$ cat config.mk
export PLATFORM = asap7
export DESIGN_NAME = bit_filter
export DESIGN_NICKNAME = d
export VERILOG_FILES = /design/src/rtl/bit_filter.sv
export SDC_FILE = /design/constraint.sdc
export NUM_CORES = 1
export LEC_CHECK = 0
export ABC_AREA = 1
export BUFFER_PORTS_ARGS = -buffer_cell BUFx2_ASAP7_75t_R
export CAP_MARGIN = 15
export CORE_MARGIN = 1.2
export CORE_UTILIZATION = 42
export CORNER = WC
export CTS_CLUSTER_SIZE = 28
export DETAILED_ROUTE_END_ITERATION = 10
export GPL_ROUTABILITY_DRIVEN = 0
export PLACE_DENSITY = 0.67
export SLEW_MARGIN = 30
export SYNTH_ARGS = -nofsm -noshare
export SYNTH_HDL_FRONTEND = slang
export SYNTH_SLANG_ARGS = --single-unit
export TNS_END_PERCENT = 5
$ cat constraint.sdc
# times in ps, capacitances in fF
create_clock -name clk_i -period 543 [get_ports clk_i]
set_input_delay 27.15 -clock clk_i [delete_from_list [all_inputs] [get_ports clk_i]]
set_output_delay 27.15 -clock clk_i [all_outputs]
set_load 2 [all_outputs]
$ cat src/rtl/bit_filter.sv
// Multi-channel glitch filter: each output follows its input only after max(DELAY,1) stable samples.
// Optional per-channel glitch counters are built when BIT_FILTER_GLITCH_CNT_EN is defined.
module bit_filter #(
    parameter int N_CH  = 5,
    parameter int CNT_W = 16
) (
    input  logic              clk_i,
    input  logic              reset_i,
    input  logic [N_CH-1:0]   inp_i,
    input  logic [CNT_W-1:0]  DELAY,
    input  logic              DELAY_WSTB,
    input  logic [N_CH-1:0]   ENABLE,
    output logic [N_CH-1:0]   out_o,
    output logic [N_CH-1:0]   rise_o,
    output logic [N_CH-1:0]   fall_o
`ifdef BIT_FILTER_GLITCH_CNT_EN
    ,
    output logic [N_CH*8-1:0] glitch_cnt_o
`endif
);

    logic [N_CH-1:0]  inp_q, inp_d;
    logic [N_CH-1:0]  out_q, out_d;
    logic [N_CH-1:0]  rise_q, rise_d;
    logic [N_CH-1:0]  fall_q, fall_d;
    logic [CNT_W-1:0] cnt_q [N_CH];
    logic [CNT_W-1:0] cnt_d [N_CH];
    logic [CNT_W-1:0] delay_eff;

    // DELAY=0 is treated as a one-sample qualification window.
    assign delay_eff = (DELAY == '0) ? CNT_W'(1) : DELAY;

`ifdef BIT_FILTER_GLITCH_CNT_EN
    logic [7:0]       glitch_q [N_CH];
    logic [7:0]       glitch_d [N_CH];
    logic [N_CH-1:0]  glitch_evt;
`endif

    always_comb begin
        inp_d = inp_i;
        out_d = out_q;
        for (int ch = 0; ch < N_CH; ch++) begin
            cnt_d[ch] = cnt_q[ch];
        end
`ifdef BIT_FILTER_GLITCH_CNT_EN
        glitch_evt = '0;
`endif
        for (int ch = 0; ch < N_CH; ch++) begin
            if (!ENABLE[ch]) begin
                out_d[ch] = inp_q[ch];
                cnt_d[ch] = '0;
            end else if (DELAY_WSTB) begin
                cnt_d[ch] = '0;
            end else if (inp_q[ch] == out_q[ch]) begin
                cnt_d[ch] = '0;
`ifdef BIT_FILTER_GLITCH_CNT_EN
                glitch_evt[ch] = (cnt_q[ch] != '0);
`endif
            end else if (({1'b0, cnt_q[ch]} + (CNT_W+1)'(1)) >= {1'b0, delay_eff}) begin
                out_d[ch] = inp_q[ch];
                cnt_d[ch] = '0;
            end else begin
                cnt_d[ch] = cnt_q[ch] + CNT_W'(1);
            end
        end
        rise_d = out_d & ~out_q;
        fall_d = ~out_d & out_q;
    end

`ifdef BIT_FILTER_GLITCH_CNT_EN
    always_comb begin
        for (int ch = 0; ch < N_CH; ch++) begin
            glitch_d[ch] = glitch_q[ch];
            if (DELAY_WSTB) begin
                glitch_d[ch] = '0;
            end else if (glitch_evt[ch] && (glitch_q[ch] != 8'hFF)) begin
                glitch_d[ch] = glitch_q[ch] + 8'd1;
            end
        end
    end

    always_ff @(posedge clk_i or negedge reset_i) begin
        if (!reset_i) begin
            for (int ch = 0; ch < N_CH; ch++) begin
                glitch_q[ch] <= '0;
            end
        end else begin
            for (int ch = 0; ch < N_CH; ch++) begin
                glitch_q[ch] <= glitch_d[ch];
            end
        end
    end

    always_comb begin
        for (int ch = 0; ch < N_CH; ch++) begin
            glitch_cnt_o[ch*8 +: 8] = glitch_q[ch];
        end
    end
`endif

    always_ff @(posedge clk_i or negedge reset_i) begin
        if (!reset_i) begin
            inp_q  <= '0;
            out_q  <= '0;
            rise_q <= '0;
            fall_q <= '0;
            for (int ch = 0; ch < N_CH; ch++) begin
                cnt_q[ch] <= '0;
            end
        end else begin
            inp_q  <= inp_d;
            out_q  <= out_d;
            rise_q <= rise_d;
            fall_q <= fall_d;
            for (int ch = 0; ch < N_CH; ch++) begin
                cnt_q[ch] <= cnt_d[ch];
            end
        end
    end

    assign out_o  = out_q;
    assign rise_o = rise_q;
    assign fall_o = fall_q;

endmodule

==> results by stage, run 1 <==
Worst setup path:
- STA classifies the critical path startpoint as a register.
- The arrival time reported for the critical path endpoint is 665 ps.
- STA classifies the critical path endpoint as a register.
- The kind of critical path is reg2reg.
- The required time of the worst setup path is 620 ps.
- Of all nets on the critical path, the largest fanout is 4.
- Setup slack on the worst reg-to-reg path comes out at -45 ps.

STA:
- Setup violations remaining at the end of the flow were counted as 94.
- The final-report hold violation count is 0.
- Static timing analysis puts the maximum clock frequency at 1700 MHz.
- Dividing the final minimum period by the clock period gives 1.08.
- Setup repair after global routing could not meet its margin everywhere.
- The worst pin sits at a relative slew slack of 0.539.
- On the final layout, the worst clock skew is 9.48 ps.
- The aggregate negative setup slack is -2078 ps.
- For the pin with the worst max-slew slack, the measured transition is 148 ps.
- The final critical path time including I/O delays and setup is 588 ps.
- The final max-slew violation count is 0.
- The post-layout worst setup margin is -45.1 ps.

Detailed routing:
- The post-detailed-route DRC marker count is 0.
- The starting DRC count in detailed routing is 125.
- Once detail routing completed, the nets flagged for antenna violations numbered 0.
- The total wirelength of the detailed-routed design is 2.91 mm.
- The total number of vias is 10,212.
- The number of search-and-repair iterations in the first detailed-routing pass is 2.
- The via-per-instance ratio is 6.03.
- Dividing the detail-routed wire length by the instance count gives 1.72 µm.

Die:
- The core box area is 313 µm².
- After floorplanning, the core was divided into 65 placement rows.
- The boundary pin count is 44.
- Measured along the x axis, the die boundary spans 20.3 µm.
- The floorplan die height is 20.3 µm.
- For this configuration, the core starts out at a cell density of 0.431.
- The die outline area is 413 µm².

Synthesis:
- Synthesis produced a netlist whose cell count is 1,076.
- The cell area that synthesis handed to floorplanning was 135 µm².
- After synthesis, the netlist uses 34 different library cells.
- The synthesized design contains 100 register bits.
- The register area share after synthesis is 0.281.
- A synthesized cell averages 0.125 µm².
- The Yosys warning count is 1.

Clock network:
- The longest clock path from root to sink contains 2 buffers.
- The CTS tree is done.
- The clock-pin slew on the worst setup and hold paths is 51 ps.
- The later pin in the worst-skew pair is clocked with a latency of 104 ps.
- The deepest level of the CTS H-tree is 3.
- Counting every sink on the clock net gives 100.
- The number of clock buffers inserted by TritonCTS is 9.
- The root buffer cell chosen for the clock tree is BUFx4_ASAP7_75t_R.

GRT:
- The first global-routing pass estimated 4.71 mm of wire.
- The total global routing overflow is 0.
- Across every metal layer, demand over resource in global routing totals 0.0902.
- Entering global routing, the biggest net connects 57 pins.
- The number of global-route vias before repair is 9,696.

Status:
- The flow ran to the end, but the final reports show violations.
- The final reports fail on negative setup slack.

Cells and area:
- The number of standard cells in the layout, taps in and fillers out is 1,693.
- The area added between synthesis and finish is 29.9%.
- The final design utilization is 0.560.
- The antenna cell count is 0.
- In the final layout, the share of cells above drive strength 1 is 0.390.
- The net count reported at finish is 1,587.

Power and ir drop:
- The worst IR drop on VDD is 0.000945 V.
- The final total power is 0.276 mW.
- Summed over all cells, the static leakage comes to 2070 nW.
- The total power divided by cell area is 1580 nW/µm².

Hold path:
- The path class of the tightest hold or removal check is in2async.

Placement:
- The count of input and output buffers is 43.
- The cell total after placement is 1,622.
- The detailed placer's ending HPWL is 2.39 mm.

Job:
- The number of maximum-capacitance violations is 0.
==> metrics by stage <==
step	area, µm²	hold slack (ps)	setup slack (ps)
finish	175	4.03	-45.1
global route	175	1.82	-68.9
CTS	174	4.25	-34.0
detailed placement	167	34.1	-48.7
global placement	167	33.9	-43.3
floorplan	139	-1.10	-48.1
==> power by group <==
part,switching [mW],internal [mW]
Sequential,0.00199,0.101
Clock,0.0683,0.0318
Combinational,0.0437,0.0273
==> synth_stat cells (all sizes together) <==
cell type    n  area [µm²]
AND2        39        3.59
AND3        19        1.66
AND4        22        2.33
AO21         4       0.350
AOI21       70        8.16
AOI211       3       0.525
AOI22        3       0.437
BUF         19        1.69
DFFASRHQN  100        37.9
INV        182        8.02
MAJ          8        1.05
NAND2      138        12.5
NAND3       54        9.58
NOR2       208        19.5
NOR3        14        2.25
OA21         8       0.816
OA211        2       0.233
OAI21       95        11.1
OAI22        2       0.292
OR2          9       0.787
OR3          2       0.175
OR4          1       0.102
TIEHI        1      0.0437
XNOR2        2       0.321
XOR2        71        11.4
==> kinds of logic (layout without fill, tap and decap cells) <==
kind of cell,Yosys count,after routing,synth area share
AO/OA/AOI/OAI,187,187,0.162
XOR/XNOR,73,73,0.0868
adder cells (fa/ha/maj),8,8,0.00779
buffers and inverters,201,585,0.0720
flip-flops,100,100,0.281
other,1,100,0.000324
AND/OR/NAND/NOR,506,510,0.389
==> state kept, by name, summed over array words and instances, names as in the netlist <==
name and flops:
fall_o 5, cnt_q 80, out_o 5, rise_o 5, inp_q 5
==> cells in the final DEF, fill, tap and decap left out, types with 2 or more instances in the layout <==
| cell | Yosys | final |
|---|---|---|
| AND2x2_ASAP7_75t_R | 36 | 36 |
| AND2x4_ASAP7_75t_R | 3 | 3 |
| AND3x1_ASAP7_75t_R | 19 | 19 |
| AND4x1_ASAP7_75t_R | 16 | 16 |
| AND4x2_ASAP7_75t_R | 6 | 6 |
| AO21x1_ASAP7_75t_R | 4 | 4 |
| AOI211x1_ASAP7_75t_R | 3 | 3 |
| AOI21x1_ASAP7_75t_R | 70 | 70 |
| AOI22x1_ASAP7_75t_R | 3 | 3 |
| BUFx2_ASAP7_75t_R | 16 | 345 |
| BUFx3_ASAP7_75t_R | 0 | 24 |
| BUFx4_ASAP7_75t_R | 0 | 10 |
| BUFx6f_ASAP7_75t_R | 1 | 16 |
| DFFASRHQNx1_ASAP7_75t_R | 100 | 100 |
| INVx1_ASAP7_75t_R | 178 | 175 |
| INVx2_ASAP7_75t_R | 4 | 7 |
| INVx5_ASAP7_75t_R | 0 | 2 |
| MAJx2_ASAP7_75t_R | 8 | 8 |
| NAND2x1_ASAP7_75t_R | 130 | 124 |
| NAND2x2_ASAP7_75t_R | 8 | 17 |
| NAND3x1_ASAP7_75t_R | 47 | 46 |
| NAND3x2_ASAP7_75t_R | 7 | 9 |
| NOR2x1_ASAP7_75t_R | 186 | 179 |
| NOR2x2_ASAP7_75t_R | 22 | 29 |
| NOR3x1_ASAP7_75t_R | 14 | 14 |
| OA211x2_ASAP7_75t_R | 2 | 2 |
| OA21x2_ASAP7_75t_R | 8 | 8 |
| OAI21x1_ASAP7_75t_R | 95 | 95 |
| OAI22x1_ASAP7_75t_R | 2 | 2 |
| OR2x2_ASAP7_75t_R | 9 | 9 |
| OR3x1_ASAP7_75t_R | 2 | 2 |
| TIEHIx1_ASAP7_75t_R | 1 | 100 |
| XNOR2x2_ASAP7_75t_R | 2 | 2 |
| XOR2x2_ASAP7_75t_R | 71 | 71 |
==> cell type report <==
| cell class | count | area, µm² |
|---|---|---|
| Timing Repair Buffer | 387 | 29.9 |
| Inverter | 182 | 8.06 |
| Multi-Input combinational cell | 778 | 88.8 |
| Clock inverter | 7 | 1.40 |
| Tap cell | 130 | 3.79 |
| Clock buffer | 9 | 0.919 |
| Tie cell | 100 | 4.37 |
| Sequential cell | 100 | 37.9 |
| Fill cell | 1697 | 138 |
==> critical path: stages (launching register included) <==
cell and delay (ps):
DFFASRHQNx1_ASAP7_75t_R 109, NOR2x1_ASAP7_75t_R 42, NAND3x2_ASAP7_75t_R 47, BUFx6f_ASAP7_75t_R 36
XOR2x2_ASAP7_75t_R 47, NAND2x1_ASAP7_75t_R 24, BUFx3_ASAP7_75t_R 32, OA21x2_ASAP7_75t_R 32
OAI21x1_ASAP7_75t_R 16, INVx1_ASAP7_75t_R 19, OAI21x1_ASAP7_75t_R 32, NAND2x1_ASAP7_75t_R 44
BUFx3_ASAP7_75t_R 36, AND4x2_ASAP7_75t_R 45
==> worst paths after layout <==
check | start | cells past startpoint | endpoint
worst min-delay path | reset_i | 4 | cnt_q[22]$_DFF_PN0_
worst min register to register | out_o[1]$_DFF_PN0_ | 1 | out_o[1]$_DFF_PN0_
worst max register to register | cnt_q[68]$_DFF_PN0_ | 13 | cnt_q[77]$_DFF_PN0_
worst max-delay path | cnt_q[68]$_DFF_PN0_ | 13 | cnt_q[77]$_DFF_PN0_
max in group asynchronous | reset_i | 4 | cnt_q[70]$_DFF_PN0_
min in group clk_i | ENABLE[0] | 5 | fall_o[0]$_DFF_PN0_
==> metal layers <==
layer  wire [µm]  global-route usage  share of wire
M2          1130               0.211           0.39
M3          1480               0.190           0.51
M4           256              0.0205          0.088
M5            50              0.0152          0.017
M6             0                   0              0
M7             0                   0              0
==> what timing repair did <==
action,in CTS,in global routing
pin swaps,27,39
endpoints found under the setup margin,95,95
endpoints found under the hold margin,77,0
cloned,3,1
hold buffers,38,0
setup buffers,7,6
Note: power is estimated with default switching activity, not from simulation.
==> run 2, diff against run 1 <==
--- a/config.mk
+++ b/config.mk
@@ -14,6 +14,7 @@
 export CTS_CLUSTER_SIZE = 28
 export DETAILED_ROUTE_END_ITERATION = 10
 export GPL_ROUTABILITY_DRIVEN = 0
+export GPL_TIMING_DRIVEN = 0
 export PLACE_DENSITY = 0.67
 export SLEW_MARGIN = 30
 export SYNTH_ARGS = -nofsm -noshare
==> results by stage, run 2 (synthesis gave the netlist of run 1 again) <==
Status:
- Run status: finished, violations left (unchanged).
- Violated checks: negative setup slack (unchanged).

Power and ir drop:
- The proportion of power drawn by flip-flops and latches was 0.383 (was 0.373).
- The cell-internal power was 0.166 mW (was 0.160 mW).
- The static power due to leakage was 1740 nW (was 2070 nW).
- The net load switching power is 0.101 mW (was 0.114 mW).
- The total power divided by cell area was 1670 nW/µm² (was 1580 nW/µm²).
- The clock network fraction of total power is 0.351 (was 0.363).
- The switching power as a share of total power came to 0.376 (was 0.413).
- The proportion of power drawn by combinational gates is 0.266 (was 0.264).
- The worst IR drop on VDD is 0.000696 V (was 0.000945 V).

Clock network:
- The CTS tree is done (unchanged).
- The maximum buffer depth of the clock tree is 2 (unchanged).
- The buffer cell driving the clock tree root is BUFx4_ASAP7_75t_R (unchanged).
- The number of clock buffers inserted by TritonCTS came to 9 (unchanged).
- The clock-pin slew on the worst setup and hold paths is 46 ps (was 51 ps).
- The clock sink total is 100 (unchanged).
- The clock network latency to the later pin of the worst-skew pair is 100 ps (was 104 ps).
- The deepest level of the CTS H-tree came to 3 (unchanged).

Die:
- The effective utilization at floorplan is 0.431 (unchanged).
- The floorplan die height is 20.3 µm (unchanged).
- The number of rows in the core area is 65 (unchanged).
- The boundary pin count is 44 (unchanged).
- The die outline area is 413 µm² (unchanged).
- The core box area is 313 µm² (unchanged).
- The width of the die is 20.3 µm (unchanged).

Worst setup path:
- The element type at the critical path end is a register (unchanged).
- The largest driver fanout on the critical path is 5 (was 4).
- The kind of critical path is reg2reg (unchanged).
- The category of the worst setup path launch point was a register (unchanged).
- The arrival time reported for the critical path endpoint is 670 ps (was 665 ps).
- The required time of the worst setup path is 615 ps (was 620 ps).

GRT:
- The number of global-route vias before repair was 9,025 (was 9,696).
- The global-route total usage across every layer is 0.0863 (was 0.0902).
- The maximum number of pins on one net before global-route repair is 41 (was 57).
- The total global routing overflow is 0 (unchanged).
- The wire length of the first global-routing pass came to 4.50 mm (was 4.71 mm).

Cells and area:
- The fraction of layout cells with a size suffix above 1 is 0.316 (was 0.390).
- The net count reported at finish is 1,386 (was 1,587).
- The area used by sequential logic in the layout came to 37.9 µm² (unchanged).
- The number of flip-flops under the largest register name is 80 (unchanged).
- The final design utilization came to 0.516 (was 0.560).
- The filler cell count is 1,671 (was 1,697).
- The post-route cell area is 161 µm² (was 175 µm²).
- The area of the multi-input gates is 90.4 µm² (was 88.8 µm²).
- Most used cells in the layout excluding fill and tap cells: NOR2x1_ASAP7_75t_R (174), INVx1_ASAP7_75t_R (167), BUFx2_ASAP7_75t_R (152), NAND2x1_ASAP7_75t_R (119) (was BUFx2_ASAP7_75t_R (345), NOR2x1_ASAP7_75t_R (179), INVx1_ASAP7_75t_R (175), NAND2x1_ASAP7_75t_R (124)).
- The commonest non-fill, non-tap cell in the layout is NOR2x1_ASAP7_75t_R (was BUFx2_ASAP7_75t_R).
- The area added between synthesis and finish was 19.8% (was 29.9%).
- The register with the most flip-flops is cnt_q (unchanged).
- The antenna cell count is 0 (unchanged).

STA:
- The aggregate negative setup slack is -3658 ps (was -2078 ps).
- The maximum clock frequency came to 1670 MHz (was 1700 MHz).
- The final setup skew is 9.32 ps (was 9.48 ps).
- RSZ-0062 raised after global routing: yes (unchanged).
- The relative slew slack is 0.376 (was 0.539).
- The total setup violations reported at the end of the flow is 95 (was 94).
- The final critical path time including I/O delays and setup is 599 ps (was 588 ps).
- The post-layout worst setup margin was -55.7 ps (was -45.1 ps).
- The slew at the pin closest to its max-slew limit is 200 ps (was 148 ps).
- The final max-slew violation count was 0 (unchanged).
- The final period utilization is 1.10 (was 1.08).
- The final-report hold violation count came to 0 (unchanged).

Detailed routing:
- The M3 layer wire length in the routed design was 1.47 mm (was 1.48 mm).
- The total wirelength of the detailed-routed design is 2.83 mm (was 2.91 mm).
- The detailed-routed wire length on M4 is 170 µm (was 256 µm).
- The wire length on M2 is 1.14 mm (was 1.13 mm).
- The remaining antenna violation count is 0 (unchanged).
- The per-cell routed wire length is 1.90 µm (was 1.72 µm).
- The number of search-and-repair iterations in the first detailed-routing pass is 4 (was 2).
- The post-detailed-route DRC marker count is 0 (unchanged).
- The via-per-instance ratio is 6.44 (was 6.03).
- The total number of vias is 9,609 (was 10,212).
- The starting DRC count in detailed routing is 105 (was 125).

Placement:
- The count of input and output buffers came to 32 (was 43).
- The post-placement setup slack is -106 ps (was -48.7 ps).
- The cell area reported after detailed placement was 146 µm² (was 167 µm²).
- The detailed placer's ending HPWL came to 2.07 mm (was 2.39 mm).

Job:
- The number of maximum-capacitance violations came to 0 (unchanged).

Hold path:
- The worst min-delay path class is in2async (unchanged).
[run 2: routing by layer]
metal / vias up / share of wire / GRT usage
M1: 3827 / - / -
M2: 5392 / 0.40 / 0.202
M3: 344 / 0.52 / 0.186
M4: 46 / 0.060 / 0.0128
M5: 0 / 0.018 / 0.0157
M6: 0 / 0 / 0
M7: - / 0 / 0
[run 2: worst max-delay path: stages (launching register included)]
cell and delay [ps]:
DFFASRHQNx1_ASAP7_75t_R 116, NOR2x2_ASAP7_75t_R 45, NAND3x2_ASAP7_75t_R 35, BUFx6f_ASAP7_75t_R 36, OAI21x1_ASAP7_75t_R 35, NAND2x1_ASAP7_75t_R 31
XOR2x2_ASAP7_75t_R 51, NAND2x2_ASAP7_75t_R 21, OAI21x1_ASAP7_75t_R 23, INVx1_ASAP7_75t_R 22, OAI21x1_ASAP7_75t_R 24, NAND2x2_ASAP7_75t_R 36
NAND3x2_ASAP7_75t_R 32, BUFx6f_ASAP7_75t_R 44, NOR2x2_ASAP7_75t_R 15
[run 2: power groups by stage]
stage	Combinational (mW)	Clock, mW	Sequential, mW
floorplan	0.0483	0	0.106
CTS	0.0713	0.0974	0.103
global route	0.0754	0.102	0.103
global placement	0.0626	0	0.107
detailed placement	0.0643	0	0.107
finish	0.0716	0.0945	0.103
[run 2: worst paths after layout]
kind                                    startpoint             endpoint  slack, ps  cells past startpoint
worst max-delay path            cnt_q[1]$_DFF_PN0_   cnt_q[9]$_DFF_PN0_        -56                     14
worst min-delay path                       reset_i   cnt_q[8]$_DFF_PN0_          6                      3
worst max register to register  cnt_q[1]$_DFF_PN0_   cnt_q[9]$_DFF_PN0_        -56                     14
worst min register to register  out_o[0]$_DFF_PN0_  fall_o[0]$_DFF_PN0_         89                      1
max in group asynchronous                  reset_i  fall_o[2]$_DFF_PN0_        391                      4
min in group clk_i                       ENABLE[2]   out_o[2]$_DFF_PN0_          8                      5
[run 2: cell type report]
type / instances / share of cell area
multi-input combinational: 781 / 0.560
inverter: 182 / 0.0507
sequential: 100 / 0.235
timing repair buffer: 164 / 0.0839
tie: 100 / 0.0271
clock buffer: 14 / 0.00939
tap: 130 / 0.0235
clock inverter: 1 / 0.000451
buffer: 19 / 0.0105
[run 2: timing repair]
item	in CTS	in global routing
cloned	8	0
endpoints found under the hold margin	120	0
setup endpoints to repair	95	95
pin swaps	89	46
setup buffers	88	5
hold buffers	36	0
gates resized for setup	44	15
[run 2: through the flow]
stage | power [mW] | std cells | hold slack (ps)
after global placement | 0.169 | 1337 | 33.9
after global routing | 0.281 | 1491 | 0.249
final | 0.269 | 1491 | 6.13
after CTS | 0.272 | 1486 | 3.21
after floorplan | 0.155 | 1175 | -1.10
after detailed placement | 0.171 | 1339 | 34.1
==> run 3, diff against run 2 <==
--- a/config.mk
+++ b/config.mk
@@ -9,13 +9,14 @@
 export BUFFER_PORTS_ARGS = -buffer_cell BUFx2_ASAP7_75t_R
 export CAP_MARGIN = 15
 export CORE_MARGIN = 1.2
-export CORE_UTILIZATION = 42
+export CORE_UTILIZATION = 23
 export CORNER = WC
+export CTS_CLUSTER_DIAMETER = 5
 export CTS_CLUSTER_SIZE = 28
 export DETAILED_ROUTE_END_ITERATION = 10
 export GPL_ROUTABILITY_DRIVEN = 0
 export GPL_TIMING_DRIVEN = 0
-export PLACE_DENSITY = 0.67
+export PLACE_DENSITY = 0.45
 export SLEW_MARGIN = 30
 export SYNTH_ARGS = -nofsm -noshare
 export SYNTH_HDL_FRONTEND = slang
==> results by stage, run 3 (synthesis gave the netlist of run 1 again) <==
Cells and area:
- The register with the most flip-flops is cnt_q (unchanged).
- The net count reported at finish is 1,362 (was 1,386).
- The antenna cell count came to 0 (unchanged).
- The post-route cell area is 162 µm² (was 161 µm²).
- Most used cells in the layout excluding fill and tap cells: INVx1_ASAP7_75t_R (175), NOR2x1_ASAP7_75t_R (175), BUFx2_ASAP7_75t_R (127), NAND2x1_ASAP7_75t_R (114) (was NOR2x1_ASAP7_75t_R (174), INVx1_ASAP7_75t_R (167), BUFx2_ASAP7_75t_R (152), NAND2x1_ASAP7_75t_R (119)).
- The fraction of layout cells with a size suffix above 1 is 0.299 (was 0.316).
- The number of flip-flops under the largest register name was 80 (unchanged).
- The number of standard cells in the layout, taps in and fillers out came to 1,513 (was 1,491).
- The area added between synthesis and finish is 20.3% (was 19.8%).

Detailed routing:
- The number of search-and-repair iterations in the first detailed-routing pass is 4 (unchanged).
- The remaining antenna violation count came to 0 (unchanged).
- The total number of vias is 9,428 (was 9,609).
- The highest signal layer in the routed design is M5 (unchanged).
- The M3 layer wire length in the routed design is 1.66 mm (was 1.47 mm).
- The via-per-instance ratio is 6.23 (was 6.44).
- The detailed-routed wire length on M4 was 107 µm (was 170 µm).
- The wire length on M2 is 1.34 mm (was 1.14 mm).
- The starting DRC count in detailed routing is 87 (was 105).
- The per-cell routed wire length was 2.10 µm (was 1.90 µm).
- The post-detailed-route DRC marker count was 0 (unchanged).
- The total wirelength of the detailed-routed design is 3.18 mm (was 2.83 mm).

Power and ir drop:
- The static power due to leakage is 1720 nW (was 1740 nW).
- The total power divided by cell area is 1810 nW/µm² (was 1670 nW/µm²).
- The worst IR drop on VDD came to 0.000837 V (was 0.000696 V).

Hold path:
- The beginning of the worst hold path is ENABLE[4].
- The path with the worst hold slack has its endpoint at out_o[4]$_DFF_PN0_.
- Along the worst hold path, the cell count comes to 4.
- The worst min-delay path class is in2reg (was in2async).

Clock network:
- The buffer cell driving the clock tree root is BUFx8_ASAP7_75t_R (was BUFx4_ASAP7_75t_R).
- The clock sink total came to 100 (unchanged).
- The CTS tree is done (unchanged).
- The maximum buffer depth of the clock tree is 2 (unchanged).
- The deepest level of the CTS H-tree is 3 (unchanged).
- The clock-pin slew on the worst setup and hold paths was 28 ps (was 46 ps).
- The clock network latency to the later pin of the worst-skew pair was 83 ps (was 100 ps).
- The number of clock buffers inserted by TritonCTS is 9 (unchanged).

STA:
- The total setup violations reported at the end of the flow is 95 (unchanged).
- The maximum clock frequency came to 1650 MHz (was 1670 MHz).
- The final critical path time including I/O delays and setup is 605 ps (was 599 ps).
- The final setup skew is 5.04 ps (was 9.32 ps).
- The final max-slew violation count came to 0 (unchanged).
- The final-report hold violation count is 0 (unchanged).
- The relative slew slack is 0.413 (was 0.376).
- The final period utilization is 1.11 (was 1.10).
- The post-layout worst setup margin is -62.4 ps (was -55.7 ps).
- RSZ-0062 raised after global routing: yes (unchanged).
- The slew at the pin closest to its max-slew limit is 188 ps (was 200 ps).

Worst setup path:
- Cell breakdown of the critical path: NOR2x2 > NAND2x2 > NOR2x1 > NAND2x1 > NAND2x1 > NAND2x1 > NAND2x1 > NAND2x1 > INVx1 > NOR2x1 > NAND2x1 > NOR2x1 > NAND2x2 > AOI21x1 > OAI21x1 > NAND2x1 (was NOR2x2 > NAND3x2 > BUFx6f > OAI21x1 > NAND2x1 > XOR2x2 > NAND2x2 > OAI21x1 > INVx1 > OAI21x1 > NAND2x2 > NAND3x2 > BUFx6f > NOR2x2).
- The cell seen most often among critical-path stages is NAND2x1_ASAP7_75t_R (was OAI21x1_ASAP7_75t_R).
- The kind of critical path is reg2reg (unchanged).
- The depth of the most critical reg-to-reg path is 16 (was 14).
- The worst-case register-to-register setup slack was -62 ps (was -56 ps).
- The largest stage delay on the critical path was 106 ps (was 116 ps).
- The cell with the biggest individual delay on the critical path was DFFASRHQNx1_ASAP7_75t_R (unchanged).
- The reg-to-reg endpoint is out_o[3]$_DFF_PN0_ (was cnt_q[9]$_DFF_PN0_).
- The category of the worst setup path launch point was a register (unchanged).
- The beginning of the worst register-to-register path is cnt_q[16]$_DFF_PN0_ (was cnt_q[1]$_DFF_PN0_).
- The arrival time reported for the critical path endpoint came to 661 ps (was 670 ps).
- The element type at the critical path end is a register (unchanged).
- The total buffers and inverters traversed by the critical path is 1 (was 3).
- The required time of the worst setup path is 599 ps (was 615 ps).
- The largest driver fanout on the critical path is 5 (unchanged).
- The critical path's top delay family is simple AND/OR/NAND/NOR gates (unchanged).

Status:
- Violated checks: negative setup slack (unchanged).
- Run status: finished, violations left (unchanged).

Die:
- The core box area is 580 µm² (was 313 µm²).
- The boundary pin count was 44 (unchanged).
- The effective utilization at floorplan was 0.232 (was 0.431).
- The floorplan die height is 26.6 µm (was 20.3 µm).
- The die outline area is 708 µm² (was 413 µm²).
- The width of the die came to 26.6 µm (was 20.3 µm).
- The number of rows in the core area is 89 (was 65).

Job:
- The number of maximum-capacitance violations is 0 (unchanged).

GRT:
- The total global routing overflow is 0 (unchanged).
- The global-route total usage across every layer is 0.0557 (was 0.0863).
- The wire length of the first global-routing pass is 4.84 mm (was 4.50 mm).
- The maximum number of pins on one net before global-route repair is 43 (was 41).
- The number of global-route vias before repair is 8,899 (was 9,025).

Placement:
- The cell area reported after detailed placement is 148 µm² (was 146 µm²).
- The detailed placer's ending HPWL is 2.41 mm (was 2.07 mm).
- The post-placement setup slack is -120 ps (was -106 ps).
- The cell total after placement is 1,387 (was 1,339).
- The count of input and output buffers was 32 (unchanged).
## run 3: changes by cell type in the layout (fill, tap and decap cells not counted), moves of 6 or more
cell / before / now
BUFx2_ASAP7_75t_R: 152 / 127
INVx1_ASAP7_75t_R: 167 / 175
BUFx3_ASAP7_75t_R: 18 / 12
INVx2_ASAP7_75t_R: 14 / 7
BUFx4_ASAP7_75t_R: 9 / 0
BUFx8_ASAP7_75t_R: 2 / 11
## run 3: final cells by class
| cell class | instances | area [µm²] |
|---|---|---|
| fillers | 2755 | 418 |
| multi-input cells | 781 | 90.6 |
| flip-flops and latches | 100 | 37.9 |
| repair buffers | 140 | 12.2 |
| inverters | 182 | 8.06 |
| well taps | 178 | 5.19 |
| tie cells | 100 | 4.37 |
| clock buffers | 12 | 2.03 |
| plain buffers | 19 | 1.69 |
| clock inverters | 1 | 0.102 |
## run 3: layer usage
layer  up-vias  track usage
M3         237        0.119
M1        3776            -
M4          49      0.00746
M6           0            0
M5           0       0.0149
M7           -            0
M2        5366        0.127
## run 3: worst min-delay path, delay by kind of cell
kind,cells,cell delay [ps]
buffers and inverters,2,56
AND/OR/NAND/NOR,2,35
## run 3: worst max path at each step
stage	to	slack (ps)	from	cells past startpoint
floorplan	cnt_q[1]$_DFF_PN0_	-48	cnt_q[0]$_DFF_PN0_	13
global placement	cnt_q[1]$_DFF_PN0_	-119	cnt_q[0]$_DFF_PN0_	13
detailed placement	cnt_q[1]$_DFF_PN0_	-120	cnt_q[0]$_DFF_PN0_	13
CTS	rise_o[3]$_DFF_PN0_	-76	cnt_q[16]$_DFF_PN0_	14
global route	out_o[3]$_DFF_PN0_	-89	cnt_q[16]$_DFF_PN0_	15
finish	out_o[3]$_DFF_PN0_	-62	cnt_q[16]$_DFF_PN0_	16
## run 3: timing repair
| item | 4_1_cts | 5_1_grt |
|---|---|---|
| setup endpoints to repair | 95 | 95 |
| pin swaps | 87 | 52 |
| hold buffers | 28 | 0 |
| setup buffers | 55 | 20 |
| gates cloned | 6 | 2 |
| endpoints found under the hold margin | 50 | 0 |
| gates resized for setup | 33 | 19 |
## run 3: power by group
part | internal [mW] | total, mW | switching [mW]
Clock | 0.0574 | 0.118 | 0.0609
Combinational | 0.0260 | 0.0713 | 0.0438
Sequential | 0.101 | 0.104 | 0.00210
## run 3: metrics by stage
step | hold slack [ps] | total power, mW | setup TNS, ps | utilization
after CTS | 4.24 | 0.297 | -4754 | 0.274
after detailed placement | 34.2 | 0.173 | -9036 | 0.254
after global placement | 34.0 | 0.171 | -8925 | 0.253
final | 10.3 | 0.293 | -4005 | 0.280
after global routing | 7.90 | 0.307 | -6429 | 0.280
after floorplan | -1.10 | 0.155 | -3040 | -
